<file path="config.mk">
export PLATFORM = asap7
export DESIGN_NAME = i8251_receiver
export DESIGN_NICKNAME = d
export VERILOG_FILES = /design/src/rtl/i8251_pkg.sv /design/src/rtl/i8251_rx_sampler.sv /design/src/rtl/i8251_receiver.sv
export SDC_FILE = /design/constraint.sdc
export NUM_CORES = 1
export LEC_CHECK = 0
export BUFFER_PORTS_ARGS = -buffer_cell BUFx4_ASAP7_75t_R
export CAP_MARGIN = 30
export CORE_MARGIN = 1.2
export CORE_UTILIZATION = 50
export CORNER = TC
export CTS_CLUSTER_SIZE = 28
export DETAILED_ROUTE_END_ITERATION = 6
export GPL_ROUTABILITY_DRIVEN = 1
export PLACE_DENSITY_LB_ADDON = 0.3
export SLEW_MARGIN = 30
export SYNTH_ARGS = -nofsm -noshare
export SYNTH_HDL_FRONTEND = slang
export SYNTH_HIERARCHICAL = 1
export SYNTH_MINIMUM_KEEP_SIZE = 0
export SYNTH_SLANG_ARGS = --single-unit
</file>
<file path="constraint.sdc">
# times in ps, capacitances in fF
create_clock -name clk21m -period 830 [get_ports clk21m]
set_input_delay 41.5 -clock clk21m [delete_from_list [all_inputs] [get_ports clk21m]]
set_output_delay 41.5 -clock clk21m [all_outputs]
set_load 2 [all_outputs]
</file>
<file path="src/rtl/i8251_pkg.sv">
// i8251 shared definitions.
// Used by the receiver, the transmitter and the future i8251 top level.
//   rx_state_t      : receiver state encoding
//   BAUD_*          : mode-register baud_rate field codes
//   CHAR_LEN_*      : mode-register char_len field codes
//   baud_divider()  : clock divider N (1/16/64) selected by baud_rate
//   align_char()    : right-aligns an LSB-first shift register holding char_len+5 bits
`timescale 1ns/1ps
package i8251_pkg;

    typedef enum logic [2:0] {
        RX_IDLE   = 3'd0,
        RX_START  = 3'd1,
        RX_DATA   = 3'd2,
        RX_PARITY = 3'd3,
        RX_STOP   = 3'd4
    } rx_state_t;

    localparam logic [1:0] BAUD_SYNC = 2'd0;
    localparam logic [1:0] BAUD_X1   = 2'd1;
    localparam logic [1:0] BAUD_X16  = 2'd2;
    localparam logic [1:0] BAUD_X64  = 2'd3;

    localparam logic [1:0] CHAR_LEN_5 = 2'd0;
    localparam logic [1:0] CHAR_LEN_6 = 2'd1;
    localparam logic [1:0] CHAR_LEN_7 = 2'd2;
    localparam logic [1:0] CHAR_LEN_8 = 2'd3;

    // Sync mode has no async divider; it reports 1 so that counter
    // arithmetic stays well defined while the receiver is held idle.
    function automatic logic [6:0] baud_divider(input logic [1:0] baud_rate);
        logic [6:0] n;
        case (baud_rate)
            BAUD_X16: n = 7'd16;
            BAUD_X64: n = 7'd64;
            default:  n = 7'd1;
        endcase
        return n;
    endfunction

    // Bits arrive LSB first and are shifted in at bit 7, so a short
    // character sits in the top bits; shifting right zero-fills the rest.
    function automatic logic [7:0] align_char(input logic [7:0] shift,
                                              input logic [1:0] char_len);
        return shift >> (CHAR_LEN_8 - char_len);
    endfunction

endpackage

</file>
<file path="src/rtl/i8251_rx_sampler.sv">
// i8251 receiver front end: RxD synchroniser and bit-timing counter.
//   clk21m, reset    : system clock, asynchronous active-high reset
//   ireset_i         : synchronous internal reset (clears the counter)
//   rxc_en_i         : one-cycle pulse per receiver clock tick
//   rxd_i            : raw asynchronous serial input
//   baud_rate_i      : mode field selecting divider N
//   cnt_clr_i        : hold the counter at zero (receiver idle)
//   half_bit_i       : time half a bit (start-bit centre) instead of a full bit
//   rxd_sync_o       : rxd after the 2-flop synchroniser
//   sample_o         : tick on which the current bit is at its centre
`timescale 1ns/1ps
module i8251_rx_sampler
    import i8251_pkg::*;
(
    input  logic       clk21m,
    input  logic       reset,
    input  logic       ireset_i,
    input  logic       rxc_en_i,
    input  logic       rxd_i,
    input  logic [1:0] baud_rate_i,
    input  logic       cnt_clr_i,
    input  logic       half_bit_i,
    output logic       rxd_sync_o,
    output logic       sample_o
);

    logic [1:0] sync_q;
    logic [5:0] cnt_q;
    logic [5:0] cnt_d;
    logic [5:0] target;
    logic [6:0] div;

    // The counter restarts at zero on the sampling tick, so the next bit
    // centre falls exactly N ticks later.  For N=1 the target is 0 and
    // every tick samples.
    always_comb begin
        div = baud_divider(baud_rate_i);
        if (half_bit_i) begin
            target = 6'((div >> 1) - 7'd1);
        end else begin
            target = 6'(div - 7'd1);
        end
        sample_o = rxc_en_i && (cnt_q == target);
        cnt_d    = cnt_q;
        if (cnt_clr_i) begin
            cnt_d = 6'd0;
        end else if (rxc_en_i) begin
            cnt_d = (cnt_q == target) ? 6'd0 : cnt_q + 6'd1;
        end
    end

    always_ff @(posedge clk21m or posedge reset) begin
        if (reset) begin
            sync_q <= 2'b11;
            cnt_q  <= 6'd0;
        end else begin
            sync_q <= {sync_q[0], rxd_i};
            cnt_q  <= ireset_i ? 6'd0 : cnt_d;
        end
    end

    assign rxd_sync_o = sync_q[1];

endmodule

</file>
<file path="src/rtl/i8251_receiver.sv">
// i8251 USART asynchronous receiver.
// Deserialises rxd into q, raises rxrdy, and keeps sticky parity,
// overrun and framing flags for the status register.
//   reset, clk21m    : asynchronous active-high reset, system clock
//   rxc_en           : one-cycle pulse per RxC rising edge
//   rd, a            : CPU read strobe (level) and register select (0 = data)
//   rxd              : serial input, idle high
//   ireset           : synchronous internal reset from the command register
//   rx_enable        : command RxE
//   error_reset      : command ER, clears all error flags while high
//   stop_bits, even_parity, parity_en, char_len, baud_rate : mode fields
//   q                : received character, upper bits zero
//   rxrdy            : character available
//   parity_error, overrun_error, framing_error : sticky status flags
`timescale 1ns/1ps
module i8251_receiver
    import i8251_pkg::*;
(
    input  logic       reset,
    input  logic       clk21m,
    input  logic       rxc_en,
    input  logic       rd,
    input  logic       a,
    input  logic       rxd,
    input  logic       ireset,
    input  logic       rx_enable,
    input  logic       error_reset,
    input  logic [1:0] stop_bits,
    input  logic       even_parity,
    input  logic       parity_en,
    input  logic [1:0] char_len,
    input  logic [1:0] baud_rate,
    output logic [7:0] q,
    output logic       rxrdy,
    output logic       parity_error,
    output logic       overrun_error,
    output logic       framing_error
);

    rx_state_t  state_q, state_d;
    logic [7:0] shift_q, shift_d;
    logic [2:0] bit_cnt_q, bit_cnt_d;
    logic       perr_pend_q, perr_pend_d;
    logic       brk_q, brk_d;
    logic [7:0] q_q, q_d;
    logic       rxrdy_q, rxrdy_d;
    logic       perr_q, perr_d;
    logic       oerr_q, oerr_d;
    logic       ferr_q, ferr_d;
    logic       rd_prev_q, rd_clr_q;

    logic       rxd_s;
    logic       sample;
    logic       cnt_clr;
    logic       half_bit;
    logic       en;
    logic       last_bit;
    logic       load;
    logic       stop_bad;
    logic       par_calc;
    logic       rd_lvl;
    logic [7:0] aligned;

    // Only the first stop bit is checked; extra stop time looks like idle.
    logic       unused_stop_bits;
    assign unused_stop_bits = ^stop_bits;

    i8251_rx_sampler u_sampler (
        .clk21m      (clk21m),
        .reset       (reset),
        .ireset_i    (ireset),
        .rxc_en_i    (rxc_en),
        .rxd_i       (rxd),
        .baud_rate_i (baud_rate),
        .cnt_clr_i   (cnt_clr),
        .half_bit_i  (half_bit),
        .rxd_sync_o  (rxd_s),
        .sample_o    (sample)
    );

    assign en       = rx_enable && (baud_rate != BAUD_SYNC);
    assign last_bit = (bit_cnt_q == (3'(char_len) + 3'd4));
    assign aligned  = align_char(shift_q, char_len);
    assign par_calc = (^aligned) ^ rxd_s;
    assign rd_lvl   = rd & ~a;

    // Next-state logic for the bit-level FSM.
    always_comb begin
        state_d     = state_q;
        shift_d     = shift_q;
        bit_cnt_d   = bit_cnt_q;
        perr_pend_d = perr_pend_q;
        brk_d       = brk_q;
        load        = 1'b0;
        stop_bad    = 1'b0;
        cnt_clr     = 1'b0;
        half_bit    = (state_q == RX_START);

        // A break only ends once the line has been seen high.
        if (rxc_en && rxd_s) begin
            brk_d = 1'b0;
        end

        case (state_q)
            RX_IDLE: begin
                cnt_clr     = 1'b1;
                bit_cnt_d   = 3'd0;
                perr_pend_d = 1'b0;
                if (rxc_en && !rxd_s && !brk_q) begin
                    // At x1 there is no mid-bit to wait for.
                    state_d = (baud_rate == BAUD_X1) ? RX_DATA : RX_START;
                end
            end
            RX_START: begin
                if (sample) begin
                    state_d = rxd_s ? RX_IDLE : RX_DATA;
                end
            end
            RX_DATA: begin
                if (sample) begin
                    shift_d   = {rxd_s, shift_q[7:1]};
                    bit_cnt_d = bit_cnt_q + 3'd1;
                    if (last_bit) begin
                        state_d = parity_en ? RX_PARITY : RX_STOP;
                    end
                end
            end
            RX_PARITY: begin
                if (sample) begin
                    perr_pend_d = (par_calc != (even_parity ? 1'b0 : 1'b1));
                    state_d     = RX_STOP;
                end
            end
            RX_STOP: begin
                if (sample) begin
                    load     = 1'b1;
                    stop_bad = ~rxd_s;
                    if (!rxd_s) begin
                        brk_d = 1'b1;
                    end
                    state_d = RX_IDLE;
                end
            end
            default: begin
                state_d = RX_IDLE;
            end
        endcase

        if (!en) begin
            state_d  = RX_IDLE;
            load     = 1'b0;
            stop_bad = 1'b0;
            cnt_clr  = 1'b1;
            brk_d    = brk_q && !(rxc_en && rxd_s);
        end
    end

    // Character and status registers.  A read clears rxrdy one cycle after
    // the strobe rises; a load in that same cycle wins and is not an overrun.
    always_comb begin
        q_d     = q_q;
        rxrdy_d = rxrdy_q;
        perr_d  = perr_q;
        oerr_d  = oerr_q;
        ferr_d  = ferr_q;
        if (rd_clr_q) begin
            rxrdy_d = 1'b0;
        end
        if (load) begin
            q_d     = aligned;
            rxrdy_d = 1'b1;
            if (perr_pend_q) begin
                perr_d = 1'b1;
            end
            if (stop_bad) begin
                ferr_d = 1'b1;
            end
            if (rxrdy_q && !rd_clr_q) begin
                oerr_d = 1'b1;
            end
        end
        if (error_reset) begin
            perr_d = 1'b0;
            oerr_d = 1'b0;
            ferr_d = 1'b0;
        end
    end

    always_ff @(posedge clk21m or posedge reset) begin
        if (reset) begin
            state_q     <= RX_IDLE;
            shift_q     <= 8'h00;
            bit_cnt_q   <= 3'd0;
            perr_pend_q <= 1'b0;
            brk_q       <= 1'b0;
            q_q         <= 8'h00;
            rxrdy_q     <= 1'b0;
            perr_q      <= 1'b0;
            oerr_q      <= 1'b0;
            ferr_q      <= 1'b0;
            rd_prev_q   <= 1'b0;
            rd_clr_q    <= 1'b0;
        end else if (ireset) begin
            state_q     <= RX_IDLE;
            shift_q     <= 8'h00;
            bit_cnt_q   <= 3'd0;
            perr_pend_q <= 1'b0;
            brk_q       <= 1'b0;
            q_q         <= 8'h00;
            rxrdy_q     <= 1'b0;
            perr_q      <= 1'b0;
            oerr_q      <= 1'b0;
            ferr_q      <= 1'b0;
            rd_prev_q   <= 1'b0;
            rd_clr_q    <= 1'b0;
        end else begin
            state_q     <= state_d;
            shift_q     <= shift_d;
            bit_cnt_q   <= bit_cnt_d;
            perr_pend_q <= perr_pend_d;
            brk_q       <= brk_d;
            q_q         <= q_d;
            rxrdy_q     <= rxrdy_d;
            perr_q      <= perr_d;
            oerr_q      <= oerr_d;
            ferr_q      <= ferr_d;
            rd_prev_q   <= rd_lvl;
            rd_clr_q    <= rd_lvl & ~rd_prev_q;
        end
    end

    assign q             = q_q;
    assign rxrdy         = rxrdy_q;
    assign parity_error  = perr_q;
    assign overrun_error = oerr_q;
    assign framing_error = ferr_q;

endmodule

</file>
# After elaboration in Yosys (flattened, before gate mapping)
# Cells that the tools add are included.
# totals
register_bits	38
latch_bits	0
ramBits	0
mem_bits_ro	0
input_bits	17
wordCells	138
memories	0
# classes
addsub	6
mul	0
div	0
magnitude_cmp	0
n_eq_ne	18
n_shift	1
n_mux	61
bitwise	6
reduce_logical	32
# ops
op	count
$mux W8	5
$mux W1	34
$mux W3	11
$mux W6	5
$ne A4 B4 Y1 const B	6
$reduce_bool A3 Y1	8
$pmux W3 S5	1
$pmux W7 S2	1
$reduce_and A2 Y1	6
$sub A6 B1 Y6 const B	2
$reduce_bool A2 Y1	4
$reduce_xor A8 Y1	1
$shr A8 B2 Y8	1
$logic_and A1 B1 Y1	7
$add A6 B1 Y6 const B	1
$eq A3 B2 Y1 const B	2
$eq A6 B6 Y1	1
$ne A3 B3 Y1 const B	2
$pmux W3 S2	1
$reduce_and A6 Y1	1
$eq A2 B2 Y1 const B	2
$logic_not A1 Y1	4
$mux W2	2
$add A2 B3 Y3 const B	1
other kinds (12)	15

# Depth between registers and ports, before layout
# Gate-level depths: netlist of run 1.
# depth
word_depth	13
depth_mapped	13
mapped_depth_nobuf	13

# By module
# The synthesis of run 1 kept the hierarchy.
# by_module_without_submodules
mod	n_inst	cells_per_inst	area_per_inst_um2	seq_area_each_um2
i8251_receiver	1	189	26.346	11.372
i8251_rx_sampler	1	53	7.465	3.033

# Worst setup path before layout of run 1
# Ideal clock, no wire load.
# synth_path
path_kind	flip-flop to flip-flop
start	register state_q[0]
end	register state_q[2]
setup_time_ps	18.8
arrival_time_ps	474.6
t_required_ps	811.2
path_slack_ps	336.6
path_stages_with_launch	14
n_path_buf	0
period_less_slack_ps	493.4
cell_sequence	DFFASRHQNx1 > INVx1 > AND3x1 > INVx3 > OA21x2 > XOR2x2 > OR5x2 > INVx1 > AND5x1 > OR4x1 > OA211x2 > AND3x1 > AND4x1 > AO21x2
# synth_via
elab_chain_cells	6
word_cells_on_any_way	18
cone_classes	eq/ne: 11; mux: 4; reduce/logical: 3
# synth_lines
element	line_no	text
start: declaration	i8251_receiver.sv:40	rx_state_t state_q, state_d;
start signal: assignment	i8251_receiver.sv:217	state_q <= state_d;
$eq A3 B1 Y1 *	i8251_receiver.sv:97	half_bit = (state_q == RX_START);
net half_bit	i8251_receiver.sv:55	logic half_bit;
$mux W6 *	i8251_rx_sampler.sv:38	if (half_bit_i) begin
$eq A6 B6 Y1 *	i8251_rx_sampler.sv:43	sample_o = rxc_en_i && (cnt_q == target);
$logic_and A1 B1 Y1 *	i8251_rx_sampler.sv:43	
net sample	i8251_receiver.sv:53	logic sample;
$ne A4 B4 Y1 (no line)	-	
$reduce_and A6 Y1 (no line) *	-	
# The timed path passes the listed nets; every way through them passes the cells marked *.
# A chain may end at the register's enable or synchronous reset.

# Worst setup path after layout of run 1
# Ends and elaborated chain as after synthesis.

==> reports/qor.csv, run 1 <==
stage;metric;value;unit
outcome;status;finished clean;
placement;port_buffers;26;
synth;synth_compound_area_share;21.2;%
finish;antenna_cells;0;
finish;synthToLayoutAreaGrowth;16.6;%
worst_setup_path;crit_type;reg -> reg;
worst_setup_path;cp_slowest_cell;DFFASRHQNx1;
route;routed-wl-m4;56;µm
route;postRouteAntennaNets;0;
clock_tree;cts_setup_buffers;0;
synth;synth-seq-cells;38;
route;firstDrtPassIters;2;
placement;dp_hpwl;429;µm
floorplan;die_h;10.6;µm
finish;stdcell_count;360;
worst_setup_path;cp.required;866;ps
timing;rsz0062_at_grt;false;
worst_hold_path;min_path_type;in -> async;
route;wl;557;µm
floorplan;core-area;63.8;µm²
timing;tns;0;ps
synth;yosys.area_share.simple;20.7;%
worst_setup_path;worst_setup_path_end_kind;flop;
finish;nNetsFinal;319;
synth;yosysWarnings;33;
run;cap_violations;0;
worst_setup_path;cp_slowest_stage_delay;82;ps
synth;syn_area;33.8;µm²
worst_setup_path;worst-path-buf-inv;3;
floorplan;die_w;10.6;µm
worst_setup_path;cp-start-kind;flop;
clock_tree;clockBufferDepth;2;
grt;overflow;0;
route;wl_m2;216;µm
worst_setup_path;cp_max_fo;7;
worst_setup_path;arrival;567;ps
clock_tree;cts_buffers;5;
timing;tightest_slew;136;ps
route;wl_per_cell;1.55;µm
pwr;peakVddDrop;747;µV
floorplan;ios;29;
clock_tree;clk_pin_slew_worst_paths;33;ps
timing;maxSlewViolCount;0;
synth;ys_seq_area_share;42.6;%
grt;grt_pass1_vias;2134;
synth;syn_inst;242;
route;wl_m3;265;µm
grt;grt_max_degree;31;
clock_tree;clkSinkCount;38;
pwr;p_leak;27.9;nW
route;drtIter0Drc;46;
synth;yosys.area_share.adder;0;%
worst_setup_path;crit_path_cell_trace;INVx1, AND3x1, INVx3, OA21x2, XOR2x2, OR5x2, INVx1, AND5x1, OR4x1, OA211x2, AND3x1, AND4x1, AO21x2;
grt;grtUsageTotal;6.19;%
floorplan;start_util;53.0;%
clock_tree;cts_tree;built;
clock_tree;root_buffer;BUFx2;
route;routed_via_density;6.50;
timing;finClkSkew;4.87;ps
placement;gp_congestion;0.554;
synth;syn_avg_cell_area;0.140;µm²
timing;finalHoldViolCount;0;
timing;finalSetupViolCount;0;
timing;period_minus_slack;531;ps
finish;drive_gt1_share;29.1;%
synth;synth_comb_area_leader;compound AO/OA/AOI/OAI gates;
timing;hold_ws;5.47;ps
synth;synth-xor-area-share;7.33;%
floorplan;die-area;113;µm²
route;drc;0;
synth;synth_cell_types;39;
grt;grt_pass1_wl;924;µm
placement;dp_cells;352;
clock_tree;htree_levels;2;
route;vias;2340;
floorplan;fp-row-count;29;
timing;post-route-period-util;64.0;%
clock_tree;clk_latency;52;ps
timing;relSlewSlack;57.5;%
worst_setup_path;crit_family;simple AND/OR/NAND/NOR gates;
timing;fmax;1880;MHz
pwr;power_density;1840;nW/µm²
cell families (layout without fill, tap and decap cells):
| group | count (synthesis) | count (layout) |
|---|---|---|
| AND/OR/NAND/NOR | 75 | 75 |
| XOR/XNOR | 15 | 15 |
| buffers and inverters | 50 | 74 |
| AO/OA/AOI/OAI | 62 | 62 |
| other | 2 | 38 |
| flip-flops | 38 | 38 |
power breakdown:
group,internal (W),leakage [nW],switching [W],total [W]
clock network,0.00000852,0.477,0.0000163,0.0000248
registers,0.0000304,5.42,0.000000423,0.0000308
logic,0.00000749,22.0,0.00000937,0.0000169
sequential cells by signal, indices dropped and copies added (netlist names):
name / count
q: 8
shift_q: 8
u_sampler/cnt_q: 6
bit_cnt_q: 3
state_q: 3
u_sampler/sync_q: 2
brk_q: 1
framing_error: 1
overrun_error: 1
parity_error: 1
perr_pend_q: 1
rd_clr_q: 1
rd_prev_q: 1
rxrdy: 1
cell usage in the layout, fill, tap and decap left out, drive strengths merged:
cell type	count
INV	40
DFFASRHQN	38
TIEHI	38
BUF	34
NAND2	15
AO21	14
AND2	13
AND3	13
AO32	10
OA21	9
NOR2	9
OAI22	8
AND4	8
XNOR2	8
OR3	7
OA211	7
XOR2	7
AOI21	6
OR4	4
OAI21	4
OR2	3
AO22	2
OR5	2
AND5	1
AOI211	1
AO211	1
path summary, 6_finish.rpt:
check	startpoint	endpoint	slack, ps	cells after the start
setup / recovery	state_q[0]$_DFFE_PP0P_	state_q[2]$_DFFE_PP0P_	299	13
hold / removal	reset	u_sampler/cnt_q[1]$_DFFE_PP0P_	5	2
setup reg to reg	state_q[0]$_DFFE_PP0P_	state_q[2]$_DFFE_PP0P_	299	13
hold reg to reg	u_sampler/sync_q[0]$_DFF_PP1_	u_sampler/sync_q[1]$_DFF_PP1_	45	1
max in group asynchronous	reset	q[0]$_DFFE_PP0P_	775	2
min in group clk21m	rxd	u_sampler/sync_q[0]$_DFF_PP1_	9	2
cell type report:
type,instances,area [µm²]
clock buffers,7,0.510
fillers,371,24.4
inverters,40,1.81
multi-input cells,152,16.6
flip-flops and latches,38,14.4
well taps,58,1.69
tie cells,38,1.66
repair buffers,27,2.73
synthesized netlist by cell type, drive strengths merged:
cell / instances / share of area, %
XOR2: 7 / 3.4
OAI22: 8 / 3.4
NAND2: 15 / 3.9
TIEHI: 2 / 0.26
AO21: 14 / 3.7
OR4: 4 / 1.2
AND2: 13 / 3.4
AND4: 8 / 2.5
OR2: 3 / 0.86
AO211: 1 / 0.69
OA211: 7 / 2.4
OR5: 2 / 0.73
NOR2: 9 / 2.5
XNOR2: 8 / 4.0
AO22: 2 / 0.78
OAI21: 4 / 1.4
DFFASRHQN: 38 / 43
BUF: 10 / 2.7
OR3: 7 / 1.8
AOI211: 1 / 0.52
AND5: 1 / 0.34
OA21: 9 / 2.7
AND3: 13 / 3.4
AOI21: 6 / 2.1
AO32: 10 / 3.5
INV: 40 / 5.3
per-layer routing:
layer / GRT usage [%] / part of all wire, %
M2: 14.6 / 39
M3: 11.6 / 48
M4: 2.27 / 10
M5: 1.83 / 3.2
M6: 0 / 0
M7: 0 / 0
metrics by stage:
step           worst slack, ps  power [W]  cell area, µm²  utilization [%]
6_report                   299  0.0000725            39.4             61.7
5_1_grt                    286  0.0000752            39.4             61.7
4_1_cts                    304  0.0000730            39.4             61.7
3_5_place_dp               311  0.0000486            38.8             60.8
3_3_place_gp               313  0.0000485            38.8             60.8
2_1_floorplan              337  0.0000456            35.4                -
what timing repair did:
item | CTS | global route
setup endpoints to repair | 0 | 0
hold buffers | 1 | 0
resized for setup | 0 | 0
hold endpoints to repair | 1 | 0
Note: power is estimated with default switching activity, not from simulation.
==> run 2, diff against run 1 <==
==> constraint.sdc (replaced) <==
# times in ps, capacitances in fF
create_clock -name clk21m -period 540 [get_ports clk21m]
set_input_delay 27 -clock clk21m [delete_from_list [all_inputs] [get_ports clk21m]]
set_output_delay 27 -clock clk21m [all_outputs]
set_load 2 [all_outputs]
==> run 2 against run 1 <==
  * Worst hold slack gained 0.79 ps
  * Total power is 54% higher
  * Die area stayed put
  * Combinational power rose by 59%
  * Critical path depth unchanged
  * Global-route usage up 0.16 points
==> reports/qor.csv, run 2 (synthesis results as in run 1) <==
stage;metric;value;unit
worst_setup_path;arrival;546;ps
clock_tree;clockBufferDepth;2;
grt;grt_pass1_vias;2153;
route;wl;549;µm
route;drtIter0Drc;33;
worst_setup_path;r2r_slack;29;ps
finish;drive_gt1_share;31.0;%
worst_setup_path;reg2reg_from;state_q[0]$_DFFE_PP0P_;
run;cap_violations;0;
placement;port_buffers;26;
grt;grtUsageTotal;6.34;%
worst_hold_path;hp-start;error_reset;
pwr;p_leak;28.8;nW
route;wl_m3;259;µm
clock_tree;htree_levels;2;
finish;final_util;62.7;%
route;routed-wl-m4;52;µm
clock_tree;cts_tree;built;
finish;nFillCells;376;
worst_setup_path;r2r-end;state_q[2]$_DFFE_PP0P_;
timing;maxSlewViolCount;0;
worst_setup_path;cp_max_fo;7;
worst_setup_path;worst_setup_path_end_kind;flop;
floorplan;core-area;63.8;µm²
route;postRouteAntennaNets;0;
grt;grt_pass1_wl;945;µm
clock_tree;clk_latency;51;ps
placement;dp_hpwl;428;µm
finish;ff_latch_area;14.4;µm²
worst_setup_path;reg2reg_depth;13;
floorplan;die_w;10.6;µm
worst_setup_path;crit_type;reg -> reg;
finish;antenna_cells;0;
clock_tree;clkSinkCount;38;
route;vias;2293;
floorplan;die-area;113;µm²
finish;mostFrequentLayoutCells;DFFASRHQNx1, TIEHIx1, INVx1;
timing;finalHoldViolCount;0;
pwr;power_density;2800;nW/µm²
grt;overflow;0;
finish;synthToLayoutAreaGrowth;18.5;%
floorplan;ios;29;
floorplan;fp-row-count;29;
worst_setup_path;cp.required;575;ps
timing;fmax;1960;MHz
route;wl_m2;218;µm
clock_tree;cts_buffers;5;
clock_tree;root_buffer;BUFx2;
floorplan;die_h;10.6;µm
grt;grt_max_degree;31;
worst_setup_path;cp-start-kind;flop;
worst_hold_path;holdPathStages;3;
finish;nNetsFinal;327;
finish;multi_input_area;16.6;µm²
route;wl_per_cell;1.49;µm
worst_hold_path;min_path_type;in -> reg;
outcome;status;finished clean;
timing;tns;0;ps
placement;gp_congestion;0.549;
timing;period_minus_slack;511;ps
timing;finalSetupViolCount;0;
route;drc;0;
pwr;peakVddDrop;915;µV
route;firstDrtPassIters;4;
route;routed_via_density;6.23;
timing;post-route-period-util;94.7;%
clock_tree;cts_setup_buffers;0;
timing;rsz0062_at_grt;false;
pwr;power.total;0.000112;W
worst_hold_path;whs_endpoint;overrun_error$_DFFE_PP0P_;
timing;tightest_slew;129;ps
floorplan;start_util;53.0;%
timing;finClkSkew;4.24;ps
clock_tree;clk_pin_slew_worst_paths;32;ps
timing;relSlewSlack;59.7;%
run 2: worst max-delay path by stage:
stage / slack, ps / startpoint / cells after the start / end
floorplan: 47 / state_q[0]$_DFFE_PP0P_ / 13 / state_q[2]$_DFFE_PP0P_
global placement: 45 / state_q[0]$_DFFE_PP0P_ / 13 / state_q[2]$_DFFE_PP0P_
detailed placement: 41 / state_q[0]$_DFFE_PP0P_ / 13 / state_q[2]$_DFFE_PP0P_
CTS: 34 / state_q[0]$_DFFE_PP0P_ / 13 / state_q[2]$_DFFE_PP0P_
global route: 16 / state_q[0]$_DFFE_PP0P_ / 13 / state_q[2]$_DFFE_PP0P_
finish: 29 / state_q[0]$_DFFE_PP0P_ / 13 / state_q[2]$_DFFE_PP0P_
run 2: area by class of cell:
class	instances	area share [%]
Multi-Input combinational cell	152	41.5
Tap cell	58	4.22
Inverter	40	4.51
Sequential cell	38	36.0
Clock buffer	7	1.27
Tie cell	38	4.15
Timing Repair Buffer	35	8.37
run 2: repair_timing:
| item | CTS | global route |
|---|---|---|
| endpoints found under the hold margin | 9 | 0 |
| hold buffers | 6 | 0 |
| gates resized for setup | 0 | 0 |
run 2: metrics by stage:
step	std cells	instance area, µm²	hold WS, ps	worst slack [ps]
6_report	368	40.1	6.26	28.8
2_1_floorplan	278	35.4	16.6	46.6
3_3_place_gp	355	39.1	39.5	45.1
3_5_place_dp	355	39.1	39.6	40.6
4_1_cts	368	40.1	4.83	34.1
5_1_grt	368	40.1	4.23	16.3
run 2: routing by layer:
metal  global-route usage [%]  vias to the layer above  part of all wire, %
M1                          -                      915                    -
M7                          0                        -                    0
M4                       2.02                       19                  9.5
M2                       14.5                     1249                   40
M6                          0                        0                    0
M3                       12.3                      110                   47
M5                       2.21                        0                  3.5
run 2: report_power, final:
group          switching [W]  internal (W)
registers        0.000000563     0.0000467
clock network      0.0000248     0.0000131
logic              0.0000147     0.0000121
run 2: critical path: stages (launching register included):
cell and delay [ps]:
DFFASRHQNx1 81, INVx1 37, AND3x1 61, INVx3 15, OA21x2 27, XOR2x2 26
OR5x2 64, INVx1 16, AND5x1 41, OR4x1 17, OA211x2 28, AND3x1 30
AND4x1 32, AO21x2 17
==> run 3, diff against run 2 <==
--- a/config.mk
+++ b/config.mk
@@ -14,7 +14,7 @@
 export DETAILED_ROUTE_END_ITERATION = 6
 export GPL_ROUTABILITY_DRIVEN = 1
 export PLACE_DENSITY_LB_ADDON = 0.3
-export SLEW_MARGIN = 30
+export SLEW_MARGIN = 40
 export SYNTH_ARGS = -nofsm -noshare
 export SYNTH_HDL_FRONTEND = slang
 export SYNTH_HIERARCHICAL = 1
==> constraint.sdc (replaced) <==
# times in ps, capacitances in fF
create_clock -name clk21m -period 628 [get_ports clk21m]
set_input_delay 31.4 -clock clk21m [delete_from_list [all_inputs] [get_ports clk21m]]
set_output_delay 31.4 -clock clk21m [all_outputs]
set_load 2 [all_outputs]
==> run 3 against run 2 <==
  * Sequential power shrank 14%
  * Largest cell class unchanged
  * Maximum frequency is 3.3% lower
  * Critical path depth unchanged
  * Count of clock-buffer cells in the layout increased by 1
  * Worst hold slack worse by 3.6 ps
  * Clock power increased by 16%
  * Setup slack improved by 71 ps
  * Register-to-register slack improved by 71 ps
  * Via count increased by 0.83%
  * Die area is the same
==> reports/qor.csv, run 3 (synthesis results as in run 1) <==
stage;metric;value;unit
timing;hold_ws;2.62;ps
placement;port_buffers;26;
route;wl_m3;273;µm
timing;tns;0;ps
timing;finClkSkew;4.77;ps
pwr;power_frac_comb;21.2;%
grt;grtUsageTotal;6.44;%
route;postRouteAntennaNets;0;
worst_setup_path;r2r_slack;99;ps
worst_hold_path;hp-start;a;
placement;dpl-instance-area;38.8;µm²
pwr;power_switching;0.0000354;W
outcome;status;finished clean;
floorplan;core-area;63.8;µm²
worst_hold_path;min_path_type;in -> reg;
route;routed_via_density;6.33;
worst_setup_path;r2r-end;state_q[2]$_DFFE_PP0P_;
clock_tree;clkSinkCount;38;
worst_setup_path;arrival;565;ps
clock_tree;clk_latency;53;ps
grt;grt_pass1_wl;949;µm
clock_tree;cts_resized;0;
grt;overflow;0;
finish;mostFrequentLayoutCells;DFFASRHQNx1, TIEHIx1, INVx1;
clock_tree;clockBufferDepth;2;
placement;place_ws;109;ps
placement;dp_hpwl;434;µm
clock_tree;htree_levels;2;
route;wl;558;µm
clock_tree;postCtsHoldBufs;5;
worst_hold_path;whs_endpoint;rd_prev_q$_DFF_PP0_;
route;top_layer;M5;
pwr;power.total;0.000107;W
worst_setup_path;reg2reg_from;state_q[0]$_DFFE_PP0P_;
timing;finalWorstSetupSlack;99.5;ps
run;cap_violations;0;
timing;tightest_slew;129;ps
route;wl_m2;212;µm
pwr;power.internal;0.0000719;W
worst_hold_path;holdPathStages;3;
timing;finalSetupViolCount;0;
pwr;p_seq_share;37.9;%
finish;fin_area;40.0;µm²
grt;grt_max_degree;31;
floorplan;ios;29;
pwr;power_density;2680;nW/µm²
pwr;peakVddDrop;933;µV
floorplan;die-area;113;µm²
floorplan;die_w;10.6;µm
worst_setup_path;reg2reg_depth;13;
timing;fmax;1890;MHz
pwr;clock_power_share;40.9;%
timing;finalHoldViolCount;0;
pwr;swShare;32.9;%
route;vias;2312;
placement;gp_congestion;0.545;
finish;nFillCells;341;
finish;multi_input_area;16.6;µm²
route;drc;0;
finish;ff_latch_area;14.4;µm²
clock_tree;cts_buffers;5;
floorplan;start_util;53.0;%
grt;grt_pass1_vias;2168;
timing;rsz0062_at_grt;false;
clock_tree;cts_setup_buffers;0;
timing;period_minus_slack;529;ps
finish;drive_gt1_share;30.3;%
floorplan;fp-row-count;29;
clock_tree;cts_tree;built;
route;drtIter0Drc;37;
worst_setup_path;worst_setup_path_end_kind;flop;
worst_setup_path;crit_type;reg -> reg;
worst_setup_path;cp.required;665;ps
route;firstDrtPassIters;4;
finish;synthToLayoutAreaGrowth;18.4;%
pwr;p_leak;28.6;nW
finish;nNetsFinal;323;
clock_tree;root_buffer;BUFx2;
timing;maxSlewViolCount;0;
finish;antenna_cells;0;
worst_setup_path;cp-start-kind;flop;
worst_setup_path;cp_max_fo;7;
timing;post-route-period-util;84.2;%
clock_tree;clk_pin_slew_worst_paths;34;ps
route;wl_per_cell;1.53;µm
timing;relSlewSlack;59.5;%
floorplan;die_h;10.6;µm
route;routed-wl-m4;52;µm
run 3: area by class of cell:
cell class / instances / area share, %
clock buffers: 8 / 2.04
inverters: 40 / 4.52
multi-input cells: 152 / 41.5
flip-flops and latches: 38 / 36.0
well taps: 58 / 4.23
tie cells: 38 / 4.15
repair buffers: 31 / 7.54
run 3: metal layers:
layer,track usage (%),vias to the layer above
M1,-,908
M2,14.9,1294
M3,12.4,92
M4,2.24,18
M5,2.02,0
M6,0,0
M7,0,-
run 3: power by group through the flow:
stage	Combinational (W)	Sequential (W)	Clock, W
floorplan	0.0000183	0.0000420	0
global placement	0.0000220	0.0000421	0
detailed placement	0.0000222	0.0000421	0
CTS	0.0000228	0.0000407	0.0000448
global route	0.0000240	0.0000407	0.0000466
finish	0.0000228	0.0000407	0.0000439
run 3: worst max path at each step:
stage,start,end,cells past startpoint
2_1_floorplan,state_q[0]$_DFFE_PP0P_,state_q[2]$_DFFE_PP0P_,13
3_3_place_gp,state_q[0]$_DFFE_PP0P_,state_q[2]$_DFFE_PP0P_,13
3_5_place_dp,state_q[0]$_DFFE_PP0P_,state_q[2]$_DFFE_PP0P_,13
4_1_cts,state_q[0]$_DFFE_PP0P_,state_q[2]$_DFFE_PP0P_,13
5_1_grt,state_q[0]$_DFFE_PP0P_,state_q[2]$_DFFE_PP0P_,13
6_report,state_q[0]$_DFFE_PP0P_,state_q[2]$_DFFE_PP0P_,13
run 3: per-stage QoR:
stage,std cells,util [%]
2_1_floorplan,278,-
3_3_place_gp,352,60.8
3_5_place_dp,352,60.8
4_1_cts,365,62.7
5_1_grt,365,62.7
6_report,365,62.7
run 3: worst max-delay path, stage by stage, from the launching register on:
cell and delay (ps):
DFFASRHQNx1 81, INVx1 36, AND3x1 60, INVx3 15
OA21x2 27, XOR2x2 26, OR5x2 65, INVx1 31
AND5x1 46, OR4x1 17, OA211x2 28, AND3x1 30
AND4x1 32, AO21x2 17
